[config.mk]
export PLATFORM = ihp-sg13g2
export DESIGN_NAME = fft8_frame_ctrl
export DESIGN_NICKNAME = d
export VERILOG_FILES = /design/src/rtl/fft8_frame_ctrl.sv
export SDC_FILE = /design/constraint.sdc
export NUM_CORES = 1
export LEC_CHECK = 0
export BUFFER_PORTS_ARGS = -buffer_cell sg13g2_buf_2
export CAP_MARGIN = 15
export CORE_MARGIN = 20
export CORE_UTILIZATION = 40
export CTS_CLUSTER_DIAMETER = 50
export DETAILED_ROUTE_END_ITERATION = 6
export HOLD_SLACK_MARGIN = 0.1
export SLEW_MARGIN = 5
export SYNTH_ARGS = -nofsm -noshare
export SYNTH_HDL_FRONTEND = slang
export SYNTH_SLANG_ARGS = --single-unit
[constraint.sdc]
create_clock -name clk -period 1.65 [get_ports clk]
set_input_delay 0.33 -clock clk [delete_from_list [all_inputs] [get_ports clk]]
set_output_delay 0.33 -clock clk [all_outputs]
set_load 0.005 [all_outputs]
[src/rtl/fft8_frame_ctrl.sv]
// Frame sequencer for an external pipelined 8-point real-input FFT core: fill, wait latency, drain bins.
// Optional build macro FFT8_FRAME_SCALE_EN: captured bins are arithmetic-shifted right by 3 before storage.
module fft8_frame_ctrl #(
   parameter int DW       = 32,
   parameter int CORE_LAT = 3
) (
   input  logic            clk,
   input  logic            rst,
   input  logic            in_valid,
   output logic            in_ready,
   input  logic [DW-1:0]   in_data,
   output logic [8*DW-1:0] core_in,
   input  logic [8*DW-1:0] core_out_r,
   input  logic [8*DW-1:0] core_out_i,
   output logic            out_valid,
   input  logic            out_ready,
   output logic [DW-1:0]   out_r,
   output logic [DW-1:0]   out_i,
   output logic [2:0]      out_idx,
   output logic            out_last,
   output logic            busy,
   output logic            frame_done
);

   typedef enum logic [1:0] {
      FILL  = 2'd0,
      WAIT  = 2'd1,
      DRAIN = 2'd2
   } state_t;

   localparam logic [3:0] LAT = 4'(CORE_LAT);

   state_t        state_reg;
   logic [2:0]    wr_ptr_reg;
   logic [2:0]    rd_ptr_reg;
   logic [3:0]    cnt_reg;
   logic [DW-1:0] buf_reg   [8];
   logic [DW-1:0] res_r_reg [8];
   logic [DW-1:0] res_i_reg [8];
   logic [DW-1:0] cap_r     [8];
   logic [DW-1:0] cap_i     [8];
   logic          in_ready_reg;
   logic          out_valid_reg;
   logic          busy_reg;
   logic          frame_done_reg;
   logic          in_fire;
   logic          out_fire;

   // Frame buffer feeds the core directly; it only changes on sample writes.
   generate
      for (genvar gi = 0; gi < 8; gi++) begin : g_lane
         assign core_in[gi*DW +: DW] = buf_reg[gi];
`ifdef FFT8_FRAME_SCALE_EN
         assign cap_r[gi] = DW'($signed(core_out_r[gi*DW +: DW]) >>> 3);
         assign cap_i[gi] = DW'($signed(core_out_i[gi*DW +: DW]) >>> 3);
`else
         assign cap_r[gi] = core_out_r[gi*DW +: DW];
         assign cap_i[gi] = core_out_i[gi*DW +: DW];
`endif
      end
   endgenerate

   assign in_fire  = in_valid & in_ready_reg;
   assign out_fire = out_valid_reg & out_ready;

   always_ff @(posedge clk) begin
      if (rst) begin
         state_reg      <= FILL;
         wr_ptr_reg     <= 3'd0;
         rd_ptr_reg     <= 3'd0;
         cnt_reg        <= 4'd0;
         in_ready_reg   <= 1'b1;
         out_valid_reg  <= 1'b0;
         busy_reg       <= 1'b0;
         frame_done_reg <= 1'b0;
         for (int k = 0; k < 8; k++) begin
            buf_reg[k]   <= '0;
            res_r_reg[k] <= '0;
            res_i_reg[k] <= '0;
         end
      end else begin
         frame_done_reg <= 1'b0;
         case (state_reg)
            FILL: begin
               if (in_fire) begin
                  buf_reg[wr_ptr_reg] <= in_data;
                  wr_ptr_reg          <= wr_ptr_reg + 3'd1;
                  if (wr_ptr_reg == 3'd7) begin
                     cnt_reg      <= LAT;
                     state_reg    <= WAIT;
                     in_ready_reg <= 1'b0;
                     busy_reg     <= 1'b1;
                  end
               end
            end
            WAIT: begin
               // Capture one edge after the counter reaches zero, giving the core CORE_LAT full cycles.
               if (cnt_reg == 4'd0) begin
                  for (int k = 0; k < 8; k++) begin
                     res_r_reg[k] <= cap_r[k];
                     res_i_reg[k] <= cap_i[k];
                  end
                  rd_ptr_reg    <= 3'd0;
                  state_reg     <= DRAIN;
                  out_valid_reg <= 1'b1;
               end else begin
                  cnt_reg <= cnt_reg - 4'd1;
               end
            end
            DRAIN: begin
               if (out_fire) begin
                  rd_ptr_reg <= rd_ptr_reg + 3'd1;
                  if (rd_ptr_reg == 3'd7) begin
                     state_reg      <= FILL;
                     out_valid_reg  <= 1'b0;
                     busy_reg       <= 1'b0;
                     in_ready_reg   <= 1'b1;
                     frame_done_reg <= 1'b1;
                  end
               end
            end
            default: begin
               state_reg <= FILL;
            end
         endcase
      end
   end

   assign in_ready   = in_ready_reg;
   assign out_valid  = out_valid_reg;
   assign busy       = busy_reg;
   assign frame_done = frame_done_reg;
   assign out_idx    = rd_ptr_reg;
   assign out_last   = out_valid_reg & (rd_ptr_reg == 3'd7);
   assign out_r      = res_r_reg[rd_ptr_reg];
   assign out_i      = res_i_reg[rd_ptr_reg];

endmodule

[ihp-sg13g2_excerpts/config.mk]
# Some lines of ihp-sg13g2/config.mk
# The design's config.mk overrides what is set with ?=.
export DONT_USE_CELLS += \
sg13g2_lgcp_1 \
sg13g2_sighold \
sg13g2_slgcp_1 \
sg13g2_dfrbp_2
export IO_PLACER_V ?= Metal2
export IO_PLACER_H ?= Metal3
export CORE_MARGIN ?= 17.5
export PLACE_DENSITY ?= 0.65
export MIN_ROUTING_LAYER    ?= Metal2
export MAX_ROUTING_LAYER    ?= Metal5
[ihp-sg13g2_excerpts/tech.lef]
# Some lines of ihp-sg13g2/lef/sg13g2_tech.lef
LAYER Metal2
  TYPE ROUTING ;
  DIRECTION VERTICAL ;
  PITCH 0.48 ;
  WIDTH 0.20 ;
END Metal2
LAYER Metal3
  TYPE ROUTING ;
  DIRECTION HORIZONTAL ;
  PITCH 0.42 ;
  WIDTH 0.20 ;
END Metal3
LAYER Metal4
  TYPE ROUTING ;
  DIRECTION VERTICAL ;
  PITCH 0.48 ;
  WIDTH 0.20 ;
END Metal4
LAYER Metal5
  TYPE ROUTING ;
  DIRECTION HORIZONTAL ;
  PITCH 0.42 ;
  WIDTH 0.20 ;
END Metal5
# Some lines of ihp-sg13g2/lef/sg13g2_stdcell.lef
SITE CoreSite
  CLASS CORE ;
  SIZE 0.48 BY 3.78 ;
END CoreSite
[ihp-sg13g2_excerpts/setRC.tcl]
# Some lines of ihp-sg13g2/setRC.tcl
# kohm/um and pF/um, for estimates until the routed wires are extracted.
set_layer_rc -layer Metal2 -resistance 2.53519E-03 -capacitance 1.69121E-04
set_layer_rc -layer Metal3 -resistance 1.54329E-03 -capacitance 1.82832E-04
set_layer_rc -layer Metal4 -resistance 6.31424E-04 -capacitance 1.66454E-04
set_layer_rc -layer Metal5 -resistance 6.84051E-04 -capacitance 8.57431E-05
set_wire_rc -signal -resistance 2.07259E-03 -capacitance 1.73072E-04
set_wire_rc -clock -resistance 2.48603E-03 -capacitance 1.44812E-04
[ihp-sg13g2_excerpts/cells.lib]
/* Parts of the Liberty data used for synthesis and timing (excerpt, values as in the source).
   Cells: for some kinds of gate, the type with the most total area after synthesis of the first
   run. Some cells of the worst setup path after layout of the first run are included. Delay tables
   are given for some arcs of that path, cut to the rows and columns near its slews and loads. Where
   several tables fit an arc's edges, the slowest sets its delay; tables that set no delay on this
   path are left out. Other cells, attributes and tables are omitted. */
/* ihp-sg13g2/lib/sg13g2_stdcell_typ_1p20V_25C.lib */
library (sg13g2_stdcell_typ_1p20V_25C) {
  delay_model : table_lookup;
  capacitive_load_unit (1,pf);
  leakage_power_unit : "1pW";
  time_unit : "1ns";
  voltage_unit : "1V";
  input_threshold_pct_fall : 50;
  input_threshold_pct_rise : 50;
  nom_temperature : 25;
  nom_voltage : 1.2;
  output_threshold_pct_fall : 50;
  output_threshold_pct_rise : 50;
  slew_lower_threshold_pct_fall : 20;
  slew_lower_threshold_pct_rise : 20;
  slew_upper_threshold_pct_fall : 80;
  slew_upper_threshold_pct_rise : 80;
  operating_conditions (sg13g2_stdcell_typ_1p20V_25C) {
    process : 1;
    temperature : 25;
    voltage : 1.2;
  }
  lu_table_template (TIMING_DELAY_7x7ds1) {
    variable_1 : input_net_transition;
    variable_2 : total_output_net_capacitance;
  }
  cell (sg13g2_a21oi_2) {
    area : 14.5152;
    cell_leakage_power : 228.946;
    pin (Y) {
      direction : "output";
      function : "!((A1*A2)+B1)";
      max_capacitance : 0.6;
    }
    pin (A1) {
      direction : "input";
      capacitance : 0.00581304;
    }
    pin (A2) {
      direction : "input";
      capacitance : 0.00608028;
    }
    pin (B1) {
      direction : "input";
      capacitance : 0.00564011;
    }
  }
  cell (sg13g2_buf_16) {
    area : 45.36;
    pin (X) {
      direction : "output";
      function : "A";
      max_capacitance : 4.8;
      timing () {
        related_pin : "A";
        timing_sense : positive_unate;
        timing_type : combinational;
        cell_rise (TIMING_DELAY_7x7ds1) {
          index_1 ("0.0186, 0.0966, 0.174");
          index_2 ("0.001, 0.3744");
          values ( \
            "0.0559696, 0.129942", \
            "0.09361, 0.168776", \
            "0.118026, 0.195208" \
          );
        }
      }
    }
    pin (A) {
      direction : "input";
      capacitance : 0.0170499;
    }
  }
  cell (sg13g2_buf_2) {
    area : 9.072;
    pin (X) {
      direction : "output";
      function : "A";
      max_capacitance : 0.6;
      timing () {
        related_pin : "A";
        timing_sense : positive_unate;
        timing_type : combinational;
        cell_fall (TIMING_DELAY_7x7ds1) {
          index_1 ("0.0186, 0.0966");
          index_2 ("0.001, 0.0468, 0.078");
          values ( \
            "0.0610477, 0.122568, 0.157706", \
            "0.0973287, 0.160149, 0.195372" \
          );
        }
      }
    }
    pin (A) {
      direction : "input";
      capacitance : 0.00261926;
    }
  }
  cell (sg13g2_buf_8) {
    area : 23.5872;
    pin (X) {
      direction : "output";
      function : "A";
      max_capacitance : 2.4;
      timing () {
        related_pin : "A";
        timing_sense : positive_unate;
        timing_type : combinational;
        cell_rise (TIMING_DELAY_7x7ds1) {
          index_1 ("0.0186, 0.0966");
          index_2 ("0.001, 0.1872");
          values ( \
            "0.0558704, 0.128711", \
            "0.0936785, 0.167695" \
          );
        }
      }
    }
    pin (A) {
      direction : "input";
      capacitance : 0.00856578;
    }
  }
  cell (sg13g2_dfrbpq_1) {
    area : 48.9888;
    cell_leakage_power : 510.516;
    pin (Q) {
      direction : "output";
      function : "IQ";
      max_capacitance : 0.3;
    }
    pin (CLK) {
      direction : "input";
      capacitance : 0.00276968;
    }
    pin (D) {
      direction : "input";
      capacitance : 0.00141962;
    }
    pin (RESET_B) {
      direction : "input";
      capacitance : 0.00508666;
    }
    ff (IQ,IQN) {
      clear : "RESET_B'";
      clocked_on : "CLK";
      next_state : "D";
    }
  }
  cell (sg13g2_dfrbpq_2) {
    area : 50.8032;
    pin (Q) {
      direction : "output";
      function : "IQ";
      max_capacitance : 0.6;
      timing () {
        related_pin : "CLK";
        timing_sense : non_unate;
        timing_type : rising_edge;
        cell_rise (TIMING_DELAY_7x7ds1) {
          index_1 ("0.0186, 0.0966");
          index_2 ("0.001, 0.0468");
          values ( \
            "0.167479, 0.239245", \
            "0.205028, 0.276785" \
          );
        }
      }
    }
    pin (CLK) {
      direction : "input";
      capacitance : 0.00277906;
    }
    pin (D) {
      direction : "input";
      capacitance : 0.00142328;
    }
    pin (RESET_B) {
      direction : "input";
      capacitance : 0.00513072;
    }
    ff (IQ,IQN) {
      clear : "RESET_B'";
      clocked_on : "CLK";
      next_state : "D";
    }
  }
  cell (sg13g2_mux4_1) {
    area : 38.1024;
    cell_leakage_power : 464.975;
    pin (X) {
      direction : "output";
      function : "(A0*(!S0*!S1))+(A1*(S0*!S1))+(A2*(!S0*S1))+(A3*(S0*S1))";
      max_capacitance : 0.3;
      timing () {
        related_pin : "S0";
        timing_sense : negative_unate;
        timing_type : combinational;
        when : "(A2 * !A3 * S1)";
        cell_fall (TIMING_DELAY_7x7ds1) {
          index_1 ("0.0186, 0.0966");
          index_2 ("0.001, 0.0234, 0.039");
          values ( \
            "0.194835, 0.275779, 0.316005", \
            "0.234428, 0.315231, 0.355565" \
          );
        }
      }
    }
    pin (A0) {
      direction : "input";
      capacitance : 0.0027824;
    }
    pin (A1) {
      direction : "input";
      capacitance : 0.00275974;
    }
    pin (A2) {
      direction : "input";
      capacitance : 0.00278105;
    }
    pin (A3) {
      direction : "input";
      capacitance : 0.00284281;
    }
    pin (S0) {
      direction : "input";
      capacitance : 0.00824878;
    }
    pin (S1) {
      direction : "input";
      capacitance : 0.00501805;
    }
  }
  cell (sg13g2_nand2_1) {
    area : 7.2576;
    cell_leakage_power : 81.2456;
    pin (Y) {
      direction : "output";
      function : "!(A*B)";
      max_capacitance : 0.3;
    }
    pin (A) {
      direction : "input";
      capacitance : 0.00288593;
    }
    pin (B) {
      direction : "input";
      capacitance : 0.00297812;
    }
  }
}
# Cells and area after synthesis of the first run, for the excerpt's cell types
[synth_cell_usage] lib_cell="dfrbpq_1" count=787 area_um2=38554.2
[synth_cell_usage] lib_cell="nand2_1" count=1141 area_um2=8280.9
[synth_cell_usage] lib_cell="a21oi_2" count=459 area_um2=6662.5
[synth_cell_usage] lib_cell="mux4_1" count=128 area_um2=4877.1
[synth_cell_usage] lib_cell="buf_16" count=55 area_um2=2494.8
[synth_cell_usage] lib_cell="buf_8" count=90 area_um2=2122.8
[synth_cell_usage] lib_cell="buf_2" count=40 area_um2=362.9
[synth_cell_usage] lib_cell="types not in the excerpt (31)" count=1022 area_um2=10802.9
[synth_cell_usage] lib_cell="all cells" count=3722 area_um2=74158.1

# Slew, load and delay along the final worst setup path of the first run
# Extracted parasitics: loads include the wires, and delays are computed at the effective capacitance, not at the whole load.
[layout_launch] path_type="flip-flop to output port" launch_clock_arrival_ns=0.3949
[layout_path_arcs] lib_cell="dfrbpq_2" arc="CLK->Q" edge_in_out="rise->rise" wire_delay_in_ns=0.0000 input_transition_ns=0.0199 output_load_pF=0.0192 cell_delay_ns=0.1965 out_arrival_ns=0.5914
[layout_path_arcs] lib_cell="buf_8" arc="A->X" edge_in_out="rise->rise" wire_delay_in_ns=0.0001 input_transition_ns=0.0512 output_load_pF=0.1614 cell_delay_ns=0.1249 out_arrival_ns=0.7164
[layout_path_arcs] lib_cell="buf_16" arc="A->X" edge_in_out="rise->rise" wire_delay_in_ns=0.0064 input_transition_ns=0.0954 output_load_pF=0.0703 cell_delay_ns=0.1065 out_arrival_ns=0.8292
[layout_path_arcs] lib_cell="buf_8" arc="A->X" edge_in_out="rise->rise" wire_delay_in_ns=0.0019 input_transition_ns=0.0335 output_load_pF=0.0725 cell_delay_ns=0.0905 out_arrival_ns=0.9217
[layout_path_arcs] lib_cell="mux4_1" arc="S0->X" edge_in_out="rise->fall" wire_delay_in_ns=0.0012 input_transition_ns=0.0480 output_load_pF=0.0116 cell_delay_ns=0.2478 out_arrival_ns=1.1707
[layout_path_arcs] lib_cell="mux2_1" arc="A1->X" edge_in_out="fall->fall" wire_delay_in_ns=0.0002 input_transition_ns=0.0636 output_load_pF=0.0131 cell_delay_ns=0.1560 out_arrival_ns=1.3269
[layout_path_arcs] lib_cell="buf_2" arc="A->X" edge_in_out="fall->fall" wire_delay_in_ns=0.0002 input_transition_ns=0.0640 output_load_pF=0.0156 cell_delay_ns=0.1018 out_arrival_ns=1.4289
[layout_capture] t_arrival_ns=1.4293 t_required_ns=1.3200 path_slack_ns=-0.1093

==> results of run 1 <==
## worst min-delay path, cell delays in order
cell and delay (ns):
buf_2 0.13, nand2_1 0.06, o21ai_1 0.04
## per-stage QoR
| step | setup TNS (ns) | instances | setup slack [ns] | hold slack (ns) | util |
|---|---|---|---|---|---|
| global route | -11.67 | 6401 | -0.235 | 0.106 | 0.576 |
| detailed placement | -0.0317 | 5574 | -0.0245 | 0.287 | 0.470 |
| CTS | -9.76 | 6393 | -0.185 | 0.100 | 0.574 |
| global placement | 0 | 5573 | 0.146 | 0.284 | 0.470 |
| floorplan | 0 | 4508 | 0.383 | 0.277 | - |
| finish | -2.33 | 6401 | -0.109 | 0.183 | 0.576 |
## worst max-delay path by stage
stage	to	startpoint
6_report	out_r[1]	flop
5_1_grt	out_r[11]	flop
4_1_cts	out_r[15]	flop
3_5_place_dp	buf_reg[4][21]$_SDFFCE_PN0P_	in_valid
3_3_place_gp	buf_reg[4][13]$_SDFFCE_PN0P_	in_valid
2_1_floorplan	out_i[0]	flop
## cell families after synthesis
| group | Yosys count | share of synthesized area |
|---|---|---|
| simple gates | 1597 | 0.179 |
| compound gates | 786 | 0.130 |
| mux | 192 | 0.0814 |
| xor+xnor | 3 | 0.000587 |
| other cells | 1 | 0.0000979 |
| buf+inv | 356 | 0.0890 |
| flops | 787 | 0.520 |
## synth_stat cells (53+ instances only)
cell and n:
mux4_1 128, nand2_1 1141, nand2_2 402, o21ai_1 136, dfrbpq_1 787, buf_16 55, buf_4 53, buf_8 90
mux2_1 64, a21oi_1 188, a21oi_2 459, buf_1 114
## layer usage
metal	part of all wire	up-vias	wire length, um	global-route usage
Metal1	-	17700	-	-
Metal2	0.51	16300	106000	0.288
Metal3	0.44	1102	89900	0.184
Metal4	0.050	8	10300	0.00842
Metal5	0.00019	-	40	0
## layout make-up
type / instances / area share
Clock inverter: 53 / 0.00370
Sequential cell: 787 / 0.364
Timing Repair Buffer: 1973 / 0.215
Multi-Input combinational cell: 2578 / 0.274
Tie cell: 787 / 0.0540
Inverter: 4 / 0.000223
Clock buffer: 219 / 0.0889
## power by group through the flow
stage	Clock (W)	Combinational [W]	Sequential [W]
floorplan	0	0.000646	0.0263
global placement	0	0.00148	0.0263
detailed placement	0	0.00149	0.0263
CTS	0.0260	0.00231	0.0261
global route	0.0268	0.00257	0.0261
finish	0.0259	0.00240	0.0261
## timing repair
action / in CTS / in global routing
resized for setup: 77 / 24
endpoints found under the hold margin: 663 / 0
hold buffers: 541 / 0
setup endpoints to repair: 64 / 74
setup buffers: 6 / 8
pin swaps: 0 / 1
==> impl_metrics.toml, run 1 <==
[critical_path]
critPathTopFamily = "buffers and inverters"
endpoint_kind = "output pin"
worst-path-buf-inv = 4
critPathMaxFanout = 8
path_cells = "buf_8 > buf_16 > buf_8 > mux4_1 > mux2_1 > buf_2"
reg2reg_to = "res_r_reg[6][22]$_SDFFCE_PP0P_"
ff2ff_setup_slack_ns = 0.19
path_depth = 6
r2r_start = "cnt_reg[0]$_SDFFE_PP0P_"
arrival_ns = 1.43
crit_slowest_cell = "mux4_1"
r2r_cells = 9
path_common_cell = "buf_8"
critical_path.max_stage_delay_ns = 0.25
critPathRequiredTime_ns = 1.32
startpoint_type = "flop"
worstSetupPathType = "reg2out"

[pwr]
peakVddDrop_v = 0.0539
p_sw_frac = 0.160
power_leakage_nw = 5800
powerDensity_nw_per_um2 = 514
seq_power_share = 0.480
p_int_w = 0.0457
combPwrFrac = 0.044
power.total_w = 0.0544
power_switching_w = 0.00871
clockPowerShare = 0.476

[routing]
wire_per_inst_um = 32.2
viasPerCell = 5.48
drc_errors = 0
num_vias = 35100
routed_wl_um = 206000
final_antenna_net_count = 0
drtIter0Drc = 2294
first_pass_iters = 4

[timing]
tightestPinTransition_ns = 0.290
rsz0062_at_grt = "yes"
hold_viol = 0
slew_headroom = 0.884
period_share = 1.07
drv_slew = 0
finClkSkew_ns = 0.0186
finalSetupViolCount = 52
max_freq_mhz = 568
drv_fanout = 1
fin_crit_ns = 1.76
setup_slack_ns = -0.109

[die]
start_util = 0.404
dieArea_sq_um = 221000
ios = 876
core_area_sq_um = 184000
die_x_um = 471
die_h_um = 471
tap_cells = 0
std_cell_rows = 113

[hold_path]
whs_endpoint = "buf_reg[0][8]$_SDFFCE_PN0P_"
holdPathStages = 3
hp-class = "in2reg"
worstHoldStart = "in_data[8]"

[job]
cap_violations = 0

[synthesis]
postSynthCellCount = 3722
synth_area_sq_um = 74200
synth.distinct_cells = 38
synth_seq_area_share = 0.520
synth_area_leader_cell = "dfrbpq_1"
synth_top_area_share = 0.520
ys_ff_latch = 787
synth.yosys.warnings = 1
synthTopCellsByArea = "dfrbpq_1, nand2_1, a21oi_2"
syn_area_per_cell_sq_um = 19.9
ys.flop_type = "dfrbpq_1"

[clock_network]
cts_sinks = 787
cts_root_buf = "buf_16"
cts_buffers = 182
clock_path_buffers = 4
clk_latency_ns = 0.41
path_clk_slew_ns = 0.02
cts_tree = "built"
cts_max_level = 5

[finish]
multi_input_area_sq_um = 29000
final_area_sq_um = 106000
diodes = 0
area_growth_pct = 42.7
seqCellArea_sq_um = 38600
fillerInstances = 9169
layout_commonest_cell = "nand2_1"
nNetsFinal = 6861
final_cell_mix = "nand2_1, buf_2, tiehi, dfrbpq_1, dlygate4sd3_1"
drive_above_1_share = 0.343

[outcome]
violations = "max-fanout violations, negative setup slack"
run_status = "finished with violations"

[grt]
first_global_vias = 36300
grt_pass1_wl_um = 296000
antenna_found_initial = 1
grt_usage = 0.117
grt_max_degree = 17
globalRoute.totalOverflow = 0

[placed_design]
dp_hpwl_um = 155000
io_buffers = 875
place.gp.congestion = 0.629
postPlaceCellArea_sq_um = 86300
(Power assumes the default switching activity.)
==> inputs of run 2 (changes only) <==
- SETUP_SLACK_MARGIN: default -> 0.15
- SKIP_CTS_REPAIR_TIMING: default -> 1
==> run 2 against run 1 <==
  * Die area unchanged
  * The run still ends with max-fanout violations, negative setup slack unresolved
  * Largest cell class unchanged
  * Combinational power about the same
  * Clock skew about the same
  * Clock power about the same
  * Non-clock buffer count decreased by 14
==> impl_metrics.toml, run 2 (synthesized netlist as in run 1, its figures left out) <==
[outcome]
run_status = "finished with violations"
violations = "max-fanout violations, negative setup slack"

[placed_design]
dp_hpwl_um = 155000
io_buffers = 875
place.gp.congestion = 0.629
postPlaceCellArea_sq_um = 86300

[clock_network]
cts_root_buf = "buf_16"
cts_buffers = 182
clock_path_buffers = 4
clk_latency_ns = 0.41
cts_sinks = 787
cts_max_level = 5
cts_tree = "built"
path_clk_slew_ns = 0.02

[timing]
tightestPinTransition_ns = 0.307
fin_crit_ns = 1.73
hold_viol = 0
drv_slew = 0
whs_ns = 0.177
finalSetupViolCount = 57
slew_headroom = 0.878
finClkSkew_ns = 0.0188
period_share = 1.05
rsz0062_at_grt = "yes"
setup_slack_ns = -0.0822
max_freq_mhz = 577
drv_fanout = 1

[routing]
top_layer_used = "Metal5"
viasPerCell = 5.53
wire_per_inst_um = 32.3
drc_errors = 0
final_antenna_net_count = 0
routed_wl_um = 206000
wl_metal2_um = 107000
wl_metal3_um = 90100
drtIter0Drc = 2369
wl_metal4_um = 9110
first_pass_iters = 5
num_vias = 35300

[critical_path]
startpoint_type = "flop"
path_common_cell = "buf_8"
worstSetupPathType = "reg2out"
endpoint_kind = "output pin"
critical_path.max_stage_delay_ns = 0.24
path_cells = "buf_8 > buf_8 > buf_8 > mux4_1 > mux2_1 > buf_2"
critPathMaxFanout = 6
crit_slowest_cell = "mux4_1"
arrival_ns = 1.40
critPathRequiredTime_ns = 1.32

[finish]
layout_commonest_cell = "nand2_1"
drive_above_1_share = 0.348
area_growth_pct = 42.3
final_util = 0.574
final_area_sq_um = 106000
final_cell_mix = "nand2_1, buf_2, tiehi, dfrbpq_1, dlygate4sd3_1"
nNetsFinal = 6847
multi_input_area_sq_um = 29000
fillerInstances = 9146
seqCellArea_sq_um = 38600

[pwr]
p_int_w = 0.0457
p_sw_frac = 0.160
power_leakage_nw = 5820
powerDensity_nw_per_um2 = 515
combPwrFrac = 0.044
power_switching_w = 0.00871
peakVddDrop_v = 0.0540
clockPowerShare = 0.476
seq_power_share = 0.480
power.total_w = 0.0544

[die]
start_util = 0.404
die_x_um = 471
die_h_um = 471
std_cell_rows = 113
tap_cells = 0
core_area_sq_um = 184000
ios = 876
dieArea_sq_um = 221000

[job]
cap_violations = 0

[grt]
grt_pass1_wl_um = 270000
first_global_vias = 33400
antenna_found_initial = 2
grt_max_degree = 17
globalRoute.totalOverflow = 0
grt_usage = 0.107

[hold_path]
hp-class = "in2reg"
## run 2: final timing paths
kind                                   to  slack (ns)  cells after the start                          from
max                              out_r[8]       -0.08                      6                          flop
min          buf_reg[0][31]$_SDFFCE_PN0P_        0.18                      3                   in_data[31]
max reg2reg  buf_reg[4][21]$_SDFFCE_PN0P_        0.24                      9     state_reg[1]$_SDFFE_PP0P_
min reg2reg  buf_reg[1][20]$_SDFFCE_PN0P_        0.30                      2  buf_reg[1][20]$_SDFFCE_PN0P_
## run 2: metrics by stage
step	setup WS [ns]	setup TNS, ns	instances
6_report	-0.0822	-1.99	6388
2_1_floorplan	0.383	0	4508
3_3_place_gp	0.146	0	5573
4_1_cts	-0.348	-17.56	5846
3_5_place_dp	-0.0245	-0.0317	5574
5_1_grt	-0.231	-11.29	6388
## run 2: worst max-delay path: cells and delay by family, from the launching register on
family / cells / cell delay [ns]
buffers and inverters: 4 / 0.41
DFF: 1 / 0.20
muxes: 2 / 0.39
## run 2: power by group through the flow
stage	registers [W]	logic (W)	clock network, W
after floorplan	0.0263	0.000646	0
after global placement	0.0263	0.00148	0
after detailed placement	0.0263	0.00149	0
after CTS	0.0261	0.00150	0.0260
after global routing	0.0261	0.00256	0.0268
final	0.0261	0.00239	0.0259
## run 2: metal layers
layer / up-vias / GRT usage
Metal5: - / 0.000365
Metal4: 8 / 0.00118
Metal3: 1100 / 0.179
Metal2: 16600 / 0.255
Metal1: 17600 / -
## run 2: cell type report
cell class,instances,share of cell area
Clock buffer,219,0.0892
Sequential cell,787,0.365
Clock inverter,53,0.00371
Multi-Input combinational cell,2578,0.275
Antenna cell,1,0.0000516
Timing Repair Buffer,1959,0.212
Tie cell,787,0.0541
Inverter,4,0.000224
